<file path="src/rtl/hd_timing_gen.sv">
// rtl/hd_timing_gen.sv - HD raster timing generator, frame-locked to the PAL source
//
// Purpose: divides clk into a pixel strobe with a phase accumulator and runs
// horizontal/vertical raster counters off its falling edge. It decodes
// hsync/vsync/de from the counters and can re-phase the vertical counter to
// LOCK_LINE when the PAL source signals the end of a frame.
//
// Ports:
//   clk            system clock
//   reset          synchronous, active-high reset
//   i_frame_end    one-cycle pulse, end of PAL frame
//   i_lock_en      enables frame lock
//   o_hd_clk       pixel strobe; its falling edge is the pixel advance
//   o_hd_hsync     horizontal sync, active high
//   o_hd_vsync     vertical sync, active high
//   o_hd_de        active video
//   o_h_count      current pixel column
//   o_v_count      current line
//   o_frame_start  one-cycle pulse when the raster enters (0,0)
//   o_locked       last lock event found the raster already in phase
module hd_timing_gen #(
    parameter int H_ACTIVE  = 1280,
    parameter int H_FP      = 440,
    parameter int H_SYNC    = 40,
    parameter int H_BP      = 220,
    parameter int V_ACTIVE  = 720,
    parameter int V_FP      = 5,
    parameter int V_SYNC    = 5,
    parameter int V_BP      = 20,
    parameter int PIX_INC   = 1,
    parameter int PIX_MOD   = 1,
    parameter int LOCK_LINE = 0
) (
    input  logic        clk,
    input  logic        reset,
    input  logic        i_frame_end,
    input  logic        i_lock_en,
    output logic        o_hd_clk,
    output logic        o_hd_hsync,
    output logic        o_hd_vsync,
    output logic        o_hd_de,
    output logic [11:0] o_h_count,
    output logic [10:0] o_v_count,
    output logic        o_frame_start,
    output logic        o_locked
);

    localparam int H_TOTAL  = H_ACTIVE + H_FP + H_SYNC + H_BP;
    localparam int V_TOTAL  = V_ACTIVE + V_FP + V_SYNC + V_BP;
    localparam int HS_START = H_ACTIVE + H_FP;
    localparam int HS_END   = HS_START + H_SYNC;
    localparam int VS_START = V_ACTIVE + V_FP;
    localparam int VS_END   = VS_START + V_SYNC;

    logic [15:0] acc_q, acc_d;
    logic        hd_clk_q, hd_clk_d;
    logic [11:0] h_q, h_d;
    logic [10:0] v_q, v_d;
    logic        hsync_q, hsync_d;
    logic        vsync_q, vsync_d;
    logic        de_q, de_d;
    logic        frame_start_q, frame_start_d;
    logic        locked_q, locked_d;
    logic        lock_req_q, lock_req_d;

    logic [16:0] sum;
    logic        tick;
    logic        pix_adv;
    logic        line_end;
    logic        lock_pending;
    logic        lock_take;
    logic [10:0] v_norm;

    always_comb begin
        // 17-bit sum so a large increment cannot wrap before the compare
        sum   = {1'b0, acc_q} + 17'(PIX_INC);
        tick  = (sum >= 17'(PIX_MOD));
        acc_d = tick ? 16'(sum - 17'(PIX_MOD)) : sum[15:0];

        hd_clk_d = hd_clk_q ^ tick;
        // a tick while the strobe is high is its falling edge
        pix_adv  = tick & hd_clk_q;
        line_end = pix_adv & (h_q == 12'(H_TOTAL - 1));

        // a frame-end pulse coinciding with the line end counts immediately
        lock_pending = lock_req_q | i_frame_end;
        lock_take    = line_end & lock_pending & i_lock_en;

        v_norm = (v_q == 11'(V_TOTAL - 1)) ? 11'd0 : v_q + 11'd1;

        h_d      = h_q;
        v_d      = v_q;
        locked_d = locked_q;
        if (pix_adv) begin
            h_d = line_end ? 12'd0 : h_q + 12'd1;
        end
        if (line_end) begin
            v_d = lock_take ? 11'(LOCK_LINE) : v_norm;
        end
        if (lock_take) begin
            locked_d = (v_norm == 11'(LOCK_LINE));
        end

        // request survives only while lock is enabled and no line end has taken it
        lock_req_d = i_lock_en & ~line_end & lock_pending;

        frame_start_d = pix_adv & (h_d == 12'd0) & (v_d == 11'd0);

        hsync_d = (h_d >= 12'(HS_START)) && (h_d < 12'(HS_END));
        vsync_d = (v_d >= 11'(VS_START)) && (v_d < 11'(VS_END));
        de_d    = (h_d < 12'(H_ACTIVE)) && (v_d < 11'(V_ACTIVE));
    end

    always_ff @(posedge clk) begin
        if (reset) begin
            acc_q         <= '0;
            hd_clk_q      <= 1'b0;
            h_q           <= '0;
            v_q           <= '0;
            hsync_q       <= 1'b0;
            vsync_q       <= 1'b0;
            de_q          <= 1'b1;
            frame_start_q <= 1'b0;
            locked_q      <= 1'b0;
            lock_req_q    <= 1'b0;
        end else begin
            acc_q         <= acc_d;
            hd_clk_q      <= hd_clk_d;
            h_q           <= h_d;
            v_q           <= v_d;
            hsync_q       <= hsync_d;
            vsync_q       <= vsync_d;
            de_q          <= de_d;
            frame_start_q <= frame_start_d;
            locked_q      <= locked_d;
            lock_req_q    <= lock_req_d;
        end
    end

    assign o_hd_clk      = hd_clk_q;
    assign o_hd_hsync    = hsync_q;
    assign o_hd_vsync    = vsync_q;
    assign o_hd_de       = de_q;
    assign o_h_count     = h_q;
    assign o_v_count     = v_q;
    assign o_frame_start = frame_start_q;
    assign o_locked      = locked_q;

endmodule

</file>
<file path="config.mk">
export PLATFORM = asap7
export DESIGN_NAME = hd_timing_gen
export DESIGN_NICKNAME = d
export VERILOG_FILES = /design/src/rtl/hd_timing_gen.sv
export SDC_FILE = /design/constraint.sdc
export NUM_CORES = 1
export LEC_CHECK = 0
export BUFFER_PORTS_ARGS = -buffer_cell BUFx2_ASAP7_75t_R
export CAP_MARGIN = 20
export CORE_AREA = 1 1 8.1 8.3
export CORNER = WC
export CTS_CLUSTER_DIAMETER = 5
export DETAILED_ROUTE_END_ITERATION = 8
export DIE_AREA = 0 0 9.1 9.3
export GPL_TIMING_DRIVEN = 0
export MAX_ROUTING_LAYER = M5
export PLACE_DENSITY = 0.81
export SLEW_MARGIN = 20
export SYNTH_ARGS = -nofsm -noshare
export SYNTH_HDL_FRONTEND = slang
export SYNTH_SLANG_ARGS = --single-unit
</file>
<file path="constraint.sdc">
# times in ps, capacitances in fF
create_clock -name clk -period 700 [get_ports clk]
set_input_delay 140 -clock clk [delete_from_list [all_inputs] [get_ports clk]]
set_output_delay 140 -clock clk [all_outputs]
set_load 2 [all_outputs]
</file>
# Word level (Yosys, flattened, before mapping)
# Index checks and enable logic that the tools add are counted.
[op_classes]
add_sub_neg = 4
magnitude_cmp = 7
n_eq_ne = 2
muxes = 6
bitwise_logic = 11
reduce_logical = 6
[op_table]
columns = ["op", "count"]
rows = [
  ["$mux 11", 3],
  ["$lt 12x11->1 const B", 2],
  ["$mux 12", 2],
  ["$logic_not 11->1", 2],
  ["$lt 11x10->1 const B", 2],
  ["$add 16x1->17 const B", 1],
  ["$ge 17x1->1 const B", 1],
  ["$mux 16", 1],
  ["$sub 16x1->16 const B", 1],
  ["$add 12x1->12 const B", 1],
  ["$eq 12x11->1 const B", 1],
  ["$ge 12x11->1 const B", 1],
  ["$logic_not 12->1", 1],
  ["$add 11x1->11 const B", 1],
  ["$eq 11x10->1 const B", 1],
  ["$ge 11x10->1 const B", 1],
  ["$and 1x1->1", 8],
  ["$logic_and 1x1->1", 3],
  ["$not 1->1", 1],
  ["$or 1x1->1", 1],
  ["$xor 1x1->1", 1],
]
[totals]
register_bits = 46
out_inout_bits = 29

# Depth between registers and ports, before layout
# Gate-level depths: netlist of run 1.
[logic_depth]
word_depth = 10
depth_mapped = 9
depth_no_buf = 7

# Least setup slack after synthesis of run 1
# No wires, ideal clock.
[synth_path]
kind = "register to register"
start = "register h_q[3] (netlist: o_h_count[3])"
end = "register frame_start_q (netlist: o_frame_start)"
setup_ps = 29.1
arrival_time_ps = 496.2
setup_slack_ps = 174.7
path_stages_with_launch = 9
path_buffers = 1
synth_period_minus_slack_ps = 525.3
path_cell_list = "DFFHQNx1 > OR5x2 > OR5x1 > BUFx6f > OR2x6 > XNOR2x1 > AOI21x1 > AND4x1 > AND3x2"
[synth_via]
elab_chain_len = 8
elab_cells_between_ends = 13
classes_between = "add/sub (1); eq/ne (1); mux (4); bitwise (5); reduce/logical (2)"
[synth_rtl]
columns = ["item", "line", "text"]
rows = [
  ["from (decl)", "57", "logic [11:0] h_q, h_d;"],
  ["from (signal assigned)", "118", "h_q <= '0;"],
  ["from (signal assigned)", "129", "h_q <= h_d;"],
  ["branches (longest 7 deep; another with $add 12x1->12)", "n/a", ""],
  ["$and 1x1->1 (*)", "107", "frame_start_d = pix_adv & (h_d == 12'd0) & (v_d == 11'd0);"],
  ["to (signal assigned)", "134", "frame_start_q <= frame_start_d;"],
  ["to (decl)", "62", "logic frame_start_q, frame_start_d;"],
]
# Mark *: on every way between the ends.
# A chain may end at the register's enable or synchronous reset.

# Worst setup path after layout of run 1
[layout_path]
start = "register v_q[3] (netlist: o_v_count[3])"
end = "register vsync_q (netlist: o_hd_vsync)"
[layout_via]
elab_chain_len = 6
elab_cells_between_ends = 8
classes_between = "add/sub (1); order compare (2); eq/ne (1); mux (3); reduce/logical (1)"
[layout_rtl]
columns = ["item", "line", "text"]
rows = [
  ["from (decl)", "58", "logic [10:0] v_q, v_d;"],
  ["from (signal assigned)", "130", "v_q <= v_d;"],
  ["$add 11x1->11 or $eq 11x10->1 (tied branches)", "89", "v_norm = (v_q == 11'(V_TOTAL - 1)) ? 11'd0 : v_q + 11'd1;"],
  ["$mux 11", "89", ""],
  ["$mux 11", "98", "v_d = lock_take ? 11'(LOCK_LINE) : v_norm;"],
  ["$mux 11 (*)", "97", "if (line_end) begin"],
  ["$ge 11x10->1 or $lt 11x10->1 (tied branches)", "110", "vsync_d = (v_d >= 11'(VS_START)) && (v_d < 11'(VS_END));"],
  ["$logic_and 1x1->1 (*)", "110", ""],
  ["to (signal assigned)", "132", "vsync_q <= vsync_d;"],
  ["to (decl)", "60", "logic vsync_q, vsync_d;"],
]
# Every way passes the cells marked *; elsewhere a longest branch is shown, timed or not.

==> flow_metrics.env, run 1 <==
export IMPL_clk_latency_ps=76
export IMPL_cp_slowest_cell="DFFHQNx1"
export IMPL_grt_setup_unrepaired="false"
export IMPL_wl_m2_um=228
export IMPL_grtUsageTotal_pct=11.32
export IMPL_crit_arrival_ps=614
export IMPL_avgSynthCellArea_um2=0.1200
export IMPL_fill_cells=284
export IMPL_fin_skew_ps=7.942
export IMPL_num_vias=2151
export IMPL_ys_warn_count=1
export IMPL_drtIter0Drc=45
export IMPL_holdCritStartpoint="reset"
export IMPL_max_stage_delay_ps=104
export IMPL_synthSimpleGateAreaFrac_pct=38.23
export IMPL_timing_rr_end="o_hd_vsync"
export IMPL_drv_cap=0
export IMPL_peakVddDrop_uv=720.0
export IMPL_area_growth_pct=16.72
export IMPL_synth_comb_area_leader="simple AND/OR/NAND/NOR gates"
export IMPL_syn_inst=226
export IMPL_synth_nets=230
export IMPL_wl_um=568
export IMPL_hpwl_um=435
export IMPL_worst_hold_path_endpoint="o_v_count[0]"
export IMPL_grt_max_degree=11
export IMPL_wl_m3_um=266
export IMPL_antennaDiodeCount=0
export IMPL_fin_crit_sh_pct=80.17
export IMPL_numCtsBuffers=5
export IMPL_final_max_slew_viol_count=0
export IMPL_crit_type="flop to flop"
export IMPL_cts_sinks=30
export IMPL_yosysSeqAreaShare_pct=32.26
export IMPL_path_cells="OR4x1 > OR5x1 > OAI21x1 > OA211x2 > AO21x1 > AND3x1 > AND4x2"
export IMPL_die_area_um2=84.63
export IMPL_p_per_area_nw_per_um2=2292
export IMPL_clock_path_buffers=2
export IMPL_portBuffers=31
export IMPL_layout_drive_gt1_share_pct=35.47
export IMPL_whs_ps=92.52
export IMPL_root_buffer="BUFx2"
export IMPL_end_kind="flop"
export IMPL_rr_worst_depth=7
export IMPL_r2r_setup_slack_ps=139
export IMPL_gr_total_overflow=0
export IMPL_holdPathStages=2
export IMPL_finalWorstPathRequiredPeriod_ps=561.2
export IMPL_drc=0
export IMPL_die_h_um=9.300
export IMPL_gp_congestion=0.5952
export IMPL_initial_core_util_pct=54.61
export IMPL_synth_cell_types=39
export IMPL_fmax_ghz=1.782
export IMPL_setup_tns_ps=0
export IMPL_wl_m4_um=57
export IMPL_relSlewSlack_pct=69.41
export IMPL_fp_dieW_um=9.100
export IMPL_mostFrequentLayoutCells="41 x BUFx2, 33 x INVx1, 30 x DFFHQNx1"
export IMPL_worstMarginPinSlew_ps=97.87
export IMPL_cp_required_ps=753
export IMPL_ctsHtreeMaxLevel=2
export IMPL_hold_viol_final=0
export IMPL_dr_pass1_iters=2
export IMPL_postCtsResizedCells=0
export IMPL_grt_pass1_wl_um=915
export IMPL_synthAdderAreaFrac_pct=0
export IMPL_timing_rr_start="o_v_count[3]"
export IMPL_tritoncts="done"
export IMPL_synth_compound_area_share_pct=16.83
export IMPL_p_leak_uw=0.4431
export IMPL_path_clk_slew_ps=48
export IMPL_startpoint_type="flop"
export IMPL_holdBufCountCts=0
export IMPL_status="complete, no violations"
export IMPL_hp_class="input pin to flop"
export IMPL_post_drt_wl_per_cell_um=1.792
export IMPL_syn_area_um2=27.12
export IMPL_core_area_um2=49.66
export IMPL_post_cts_setup_buffer_count=0
export IMPL_viasPerCell=6.785
export IMPL_critPathMaxFanout=8
export IMPL_synth_seq_cells=30
export IMPL_first_global_vias=1999
export IMPL_synth_xor_area_share_pct=3.602
export IMPL_rows=26
export IMPL_final_antenna_net_count=0
export IMPL_io_pins=33
export IMPL_setup_viol=0
export IMPL_final_common_cell="BUFx2"
export IMPL_finalNetCount=268
==> kinds of logic after synthesis <==
| kind of cell | Yosys count |
|---|---|
| simple gates | 107 |
| buf+inv | 44 |
| compound gates | 39 |
| flops | 30 |
| xor+xnor | 6 |
==> cell usage after synthesis, drive strengths merged <==
cell	count	area share (%)
OR5	6	2.6
NOR2	18	5.8
OA211	1	0.43
AND5	2	0.86
NAND2	13	4.2
AND4	8	3.2
INV	35	5.8
OAI22	1	0.54
OR3	16	5.2
AOI22	1	0.54
XOR2	1	0.59
OA22	2	1.1
DFFHQN	30	32
NOR3	3	1.8
OAI21	7	3.0
AO21	9	2.9
AND3	14	5.0
OA21	10	3.8
XNOR2	5	3.0
OR2	6	2.3
AO211	1	0.86
AO221	2	1.1
AND2	11	3.5
AO22	1	0.48
OR4	10	3.8
AO32	2	0.86
BUF	9	3.3
AO31	1	0.86
AOI21	1	0.43
==> per-stage QoR <==
| stage | instances | instance area (µm²) | worst slack, ps | utilization, % | total power, µW |
|---|---|---|---|---|---|
| after global placement | 309 | 30.90 | 147.6 | 62.21 | 46.98 |
| after floorplan | 226 | 27.12 | 174.7 | - | 45.85 |
| after detailed placement | 309 | 30.90 | 149.2 | 62.21 | 47.01 |
| after CTS | 317 | 31.65 | 142.3 | 63.74 | 72.59 |
| final | 317 | 31.65 | 138.8 | 63.74 | 72.54 |
| after global routing | 317 | 31.65 | 126.5 | 63.74 | 73.97 |
==> layout make-up <==
cell class / instances / area, µm² / share of cell area, %
plain buffers: 9 / 0.9040 / 2.856
inverters: 35 / 1.560 / 4.929
multi-input cells: 152 / 15.91 / 50.25
flip-flops and latches: 30 / 8.748 / 27.64
well taps: 52 / 1.516 / 4.790
clock buffers: 8 / 0.7582 / 2.395
repair buffers: 31 / 2.260 / 7.140
==> worst max-delay path by stage <==
stage                       startpoint             to  depth (start not counted)  slack, ps
after CTS                 o_v_count[7]  o_frame_start                          7        142
after floorplan           o_h_count[3]  o_frame_start                          8        175
after global placement    o_v_count[7]  o_frame_start                          7        148
after global routing      o_v_count[7]  o_frame_start                          7        126
after detailed placement  o_v_count[7]  o_frame_start                          7        149
final                     o_v_count[3]     o_hd_vsync                          7        139
==> critical path: cells and delay by family (launching register included) <==
kind / cells / cell delay [ps]
simple gates: 4 / 273
compound gates: 3 / 158
flops: 1 / 104
==> layer usage <==
metal	part of all wire, %	up-vias	global-route usage, %
M2	40	1135	21.09
M7	0	-	-
M1	-	855	-
M6	0	0	-
M5	2.8	0	2.503
M4	10	21	2.264
M3	47	140	16.57
==> report_power, final <==
group / leakage, µW / switching [µW] / total, µW / internal, µW
Clock: 0.0118 / 13.8 / 27.2 / 13.5
Sequential: 0.0770 / 0.459 / 40.7 / 40.1
Combinational: 0.354 / 2.41 / 4.63 / 1.86
Total: 0.443 / 16.7 / 72.5 / 55.5
==> sequential cells by signal, summed over array words and instances (netlist names) <==
signal	flops
o_hd_de	1
o_frame_start	1
o_h_count	12
o_hd_hsync	1
lock_req_q	1
o_hd_vsync	1
o_locked	1
o_v_count	11
o_hd_clk	1
Power figures use the tool's default switching activity.
==> run 2: changes to the inputs <==
- clock period: 700 -> 571 ps (I/O delays scaled with it)
==> run 2 against run 1 <==
Power rose by 23%. Clock skew is 0.23 ps higher. Via count about the same. Sequential power rose by 22%. Routed wire length unchanged. Largest power group unchanged. Maximum frequency up 0.57%. Count of clock-buffer cells in the layout did not move. Cell area is the same. Final cell count is the same. Clock power grew 23%. Non-clock buffer count unchanged.
==> flow_metrics.env, run 2 (synthesized netlist as in run 1, its figures left out) <==
export IMPL_p_per_area_nw_per_um2=2808
export IMPL_largest_reg_flops=12
export IMPL_tritoncts="done"
export IMPL_numCtsBuffers=5
export IMPL_postCtsResizedCells=0
export IMPL_worst_slack_ps=13.01
export IMPL_r2r_setup_slack_ps=13
export IMPL_first_global_vias=1999
export IMPL_final_max_slew_viol_count=0
export IMPL_grtUsageTotal_pct=11.32
export IMPL_post_cts_setup_buffer_count=0
export IMPL_gp_congestion=0.5952
export IMPL_drtIter0Drc=42
export IMPL_drc=0
export IMPL_worstMarginPinSlew_ps=99.24
export IMPL_fin_crit_sh_pct=97.72
export IMPL_fin_skew_ps=8.170
export IMPL_grt_pass1_wl_um=915
export IMPL_cp_required_ps=624
export IMPL_viasPerCell=6.779
export IMPL_peakVddDrop_uv=882.3
export IMPL_path_clk_slew_ps=49
export IMPL_place_area_um2=30.90
export IMPL_timing_rr_end="o_hd_vsync"
export IMPL_rows=26
export IMPL_relSlewSlack_pct=68.99
export IMPL_setup_tns_ps=0
export IMPL_final_util_pct=63.74
export IMPL_finalNetCount=268
export IMPL_fp_dieW_um=9.100
export IMPL_rr_worst_depth=7
export IMPL_hpwl_um=435
export IMPL_critPathMaxFanout=8
export IMPL_mostFrequentLayoutCells="41 x BUFx2, 33 x INVx1, 30 x DFFHQNx1"
export IMPL_post_drt_wl_per_cell_um=1.792
export IMPL_gr_total_overflow=0
export IMPL_crit_type="flop to flop"
export IMPL_startpoint_type="flop"
export IMPL_timing_rr_start="o_v_count[3]"
export IMPL_finalPower_uw=88.89
export IMPL_antennaDiodeCount=0
export IMPL_end_kind="flop"
export IMPL_area_growth_pct=16.72
export IMPL_fmax_ghz=1.792
export IMPL_dp_slack_ps=20.18
export IMPL_worst_hold_path_endpoint="o_v_count[0]"
export IMPL_die_h_um=9.300
export IMPL_num_vias=2149
export IMPL_io_pins=33
export IMPL_grt_setup_unrepaired="false"
export IMPL_clk_latency_ps=76
export IMPL_final_antenna_net_count=0
export IMPL_ctsHtreeMaxLevel=2
export IMPL_status="complete, no violations"
export IMPL_postLayoutCellArea_um2=31.65
export IMPL_drv_cap=0
export IMPL_die_area_um2=84.63
export IMPL_holdCritStartpoint="reset"
export IMPL_hold_viol_final=0
export IMPL_layout_drive_gt1_share_pct=35.47
export IMPL_hp_class="input pin to flop"
export IMPL_p_leak_uw=0.4431
export IMPL_portBuffers=31
export IMPL_holdBufCountCts=0
export IMPL_setup_viol=0
export IMPL_crit_arrival_ps=611
export IMPL_cts_sinks=30
export IMPL_wl_um=568
export IMPL_core_area_um2=49.66
export IMPL_root_buffer="BUFx2"
export IMPL_dr_pass1_iters=2
export IMPL_initial_core_util_pct=54.61
export IMPL_finalWorstPathRequiredPeriod_ps=558.0
export IMPL_holdPathStages=2
export IMPL_final_common_cell="BUFx2"
export IMPL_clock_path_buffers=2
export IMPL_grt_max_degree=11
## run 2: cell counts in the layout (fill, tap and decap cells not counted)
No cell type changed its count.
## run 2: through the flow
step	hold WS (ps)	instances
CTS	65.38	317
detailed placement	113.0	309
global route	64.58	317
floorplan	107.7	226
finish	66.72	317
global placement	112.1	309
## run 2: power breakdown
group	internal, µW	leakage (µW)	switching [µW]	total [µW]
Combinational	2.28	0.354	2.96	5.59
Clock	16.5	0.0118	16.9	33.5
Sequential	49.2	0.0770	0.563	49.8
## run 2: area by class of cell
class                           instances  area [µm²]
Inverter                               35       1.560
Multi-Input combinational cell        152       15.91
Clock buffer                            8      0.7582
Timing Repair Buffer                   31       2.260
Buffer                                  9      0.9040
Tap cell                               52       1.516
Sequential cell                        30       8.748
Fill cell                             284       18.01
## run 2: worst max-delay path by stage
stage,endpoint,cells after the start,start,slack (ps)
floorplan,o_frame_start,8,o_h_count[3],46
global placement,o_frame_start,7,o_v_count[7],19
detailed placement,o_frame_start,7,o_v_count[7],20
CTS,o_frame_start,7,o_v_count[7],13
global route,o_frame_start,7,o_v_count[7],2
finish,o_hd_vsync,7,o_v_count[3],13
## run 2: routing by layer
metal / track usage [%] / vias up / routed length, µm
M2: 21.09 / 1135 / 228
M6: - / 0 / 0
M5: 2.503 / 0 / 16
M3: 16.57 / 138 / 266
M7: - / - / 0
M4: 2.264 / 21 / 57
M1: - / 855 / -
## run 2: worst max-delay path, cell delays in order (launching register included)
cell and delay [ps]:
DFFHQNx1 104, OR4x1 85, OR5x1 92, OAI21x1 55
OA211x2 58, AO21x1 42, AND3x1 43, AND4x2 52
==> run 3: changes to the inputs <==
- MAX_ROUTING_LAYER: M5 -> not set
- RECOVER_POWER: not set -> 25
==> run 3 against run 2 <==
Core utilization did not move. Global-route usage fell by 2.6 points. Die area did not move. Routed wire length rose by 0.35%. Maximum frequency rose by 0.28%. Critical path type unchanged. Largest cell class unchanged. Largest power group unchanged.
==> flow_metrics.env, run 3 (synthesized netlist as in run 1, its figures left out) <==
export IMPL_wl_m4_um=69
export IMPL_fp_dieW_um=9.100
export IMPL_startpoint_type="flop"
export IMPL_cp_num_buf_inv=1
export IMPL_mostFrequentLayoutCells="41 x BUFx2, 33 x INVx1, 30 x DFFHQNx1"
export IMPL_critPathMaxFanout=10
export IMPL_post_drt_wl_per_cell_um=1.798
export IMPL_finalPower_uw=88.82
export IMPL_final_max_slew_viol_count=0
export IMPL_antennaDiodeCount=0
export IMPL_place_area_um2=30.90
export IMPL_clock_path_buffers=2
export IMPL_drc=0
export IMPL_wl_m2_um=217
export IMPL_die_h_um=9.300
export IMPL_viasPerCell=6.826
export IMPL_status="complete, no violations"
export IMPL_p_leak_uw=0.4431
export IMPL_holdBufCountCts=0
export IMPL_fin_skew_ps=7.614
export IMPL_grt_max_degree=11
export IMPL_ctsHtreeMaxLevel=2
export IMPL_hpwl_um=435
export IMPL_dr_pass1_iters=2
export IMPL_max_stage_delay_ps=118
export IMPL_whs_ps=65.38
export IMPL_tritoncts="done"
export IMPL_final_antenna_net_count=0
export IMPL_postCtsResizedCells=0
export IMPL_path_cells="OR3x1 > OR2x2 > OR3x1 > BUFx6f > OR4x1 > AO32x1 > OAI22x1 > AND4x2"
export IMPL_drv_cap=0
export IMPL_io_pins=33
export IMPL_hold_viol_final=0
export IMPL_worstMarginPinSlew_ps=99.37
export IMPL_largest_reg_flops=12
export IMPL_crit_arrival_ps=611
export IMPL_hp_class="input pin to flop"
export IMPL_num_vias=2164
export IMPL_setup_viol=0
export IMPL_final_common_cell="BUFx2"
export IMPL_cp_slowest_cell="DFFHQNx1"
export IMPL_relSlewSlack_pct=68.95
export IMPL_finalWorstPathRequiredPeriod_ps=556.5
export IMPL_drtIter0Drc=37
export IMPL_crit_type="flop to flop"
export IMPL_peakVddDrop_uv=878.9
export IMPL_path_delay_family="simple AND/OR/NAND/NOR gates"
export IMPL_root_buffer="BUFx2"
export IMPL_finalNetCount=268
export IMPL_grt_pass1_wl_um=915
export IMPL_path_clk_slew_ps=48
export IMPL_portBuffers=31
export IMPL_final_util_pct=63.74
export IMPL_path_common_cell="OR3x1"
export IMPL_initial_core_util_pct=54.61
export IMPL_die_area_um2=84.63
export IMPL_wl_um=570
export IMPL_clk_latency_ps=76
export IMPL_numCtsBuffers=5
export IMPL_fmax_ghz=1.797
export IMPL_layout_drive_gt1_share_pct=35.47
export IMPL_gr_total_overflow=0
export IMPL_end_kind="flop"
export IMPL_p_per_area_nw_per_um2=2806
export IMPL_core_area_um2=49.66
export IMPL_postLayoutCellArea_um2=31.65
export IMPL_post_cts_setup_buffer_count=0
export IMPL_cp_required_ps=625
export IMPL_first_global_vias=1994
export IMPL_setup_tns_ps=0
export IMPL_rows=26
export IMPL_gp_congestion=0.5449
export IMPL_cts_sinks=30
export IMPL_wl_m3_um=265
export IMPL_area_growth_pct=16.72
export IMPL_grt_setup_unrepaired="false"
export IMPL_grtUsageTotal_pct=8.718
export IMPL_fin_crit_sh_pct=97.45
[run 3: cell counts in the layout (fill, tap and decap cells not counted)]
No cell type changed its count.
[run 3: stage by stage]
step,setup WS [ps],cells
2_1_floorplan,45.71,226
3_3_place_gp,18.63,309
3_5_place_dp,20.22,309
4_1_cts,13.29,317
5_1_grt,1.685,317
6_report,14.55,317
[run 3: final timing paths]
| path | to | from | slack [ps] | cells past startpoint |
|---|---|---|---|---|
| max | o_hd_vsync | o_h_count[8] | 15 | 8 |
| min | o_v_count[0] | reset | 65 | 2 |
| max reg2reg | o_hd_vsync | o_h_count[8] | 15 | 8 |
| min reg2reg | o_h_count[2] | o_h_count[2] | 114 | 2 |
[run 3: power by group]
| group | switching (µW) | internal (µW) | leakage, µW | total, µW |
|---|---|---|---|---|
| registers | 0.561 | 49.2 | 0.0770 | 49.8 |
| logic | 2.96 | 2.28 | 0.354 | 5.60 |
| clock network | 16.9 | 16.5 | 0.0118 | 33.4 |
[run 3: cell type report]
cell class,count,area (µm²)
fillers,284,18.01
repair buffers,31,2.260
flip-flops and latches,30,8.748
inverters,35,1.560
clock buffers,8,0.7582
plain buffers,9,0.9040
well taps,52,1.516
multi-input cells,152,15.91
[run 3: routing by layer]
| layer | vias up | track usage [%] | share of wire, % |
|---|---|---|---|
| M1 | 855 | - | - |
| M2 | 1130 | 20.55 | 38 |
| M3 | 156 | 16.54 | 46 |
| M4 | 23 | 2.867 | 12 |
| M5 | 0 | 2.553 | 3.0 |
| M6 | 0 | 0 | 0 |
| M7 | - | 0 | 0 |
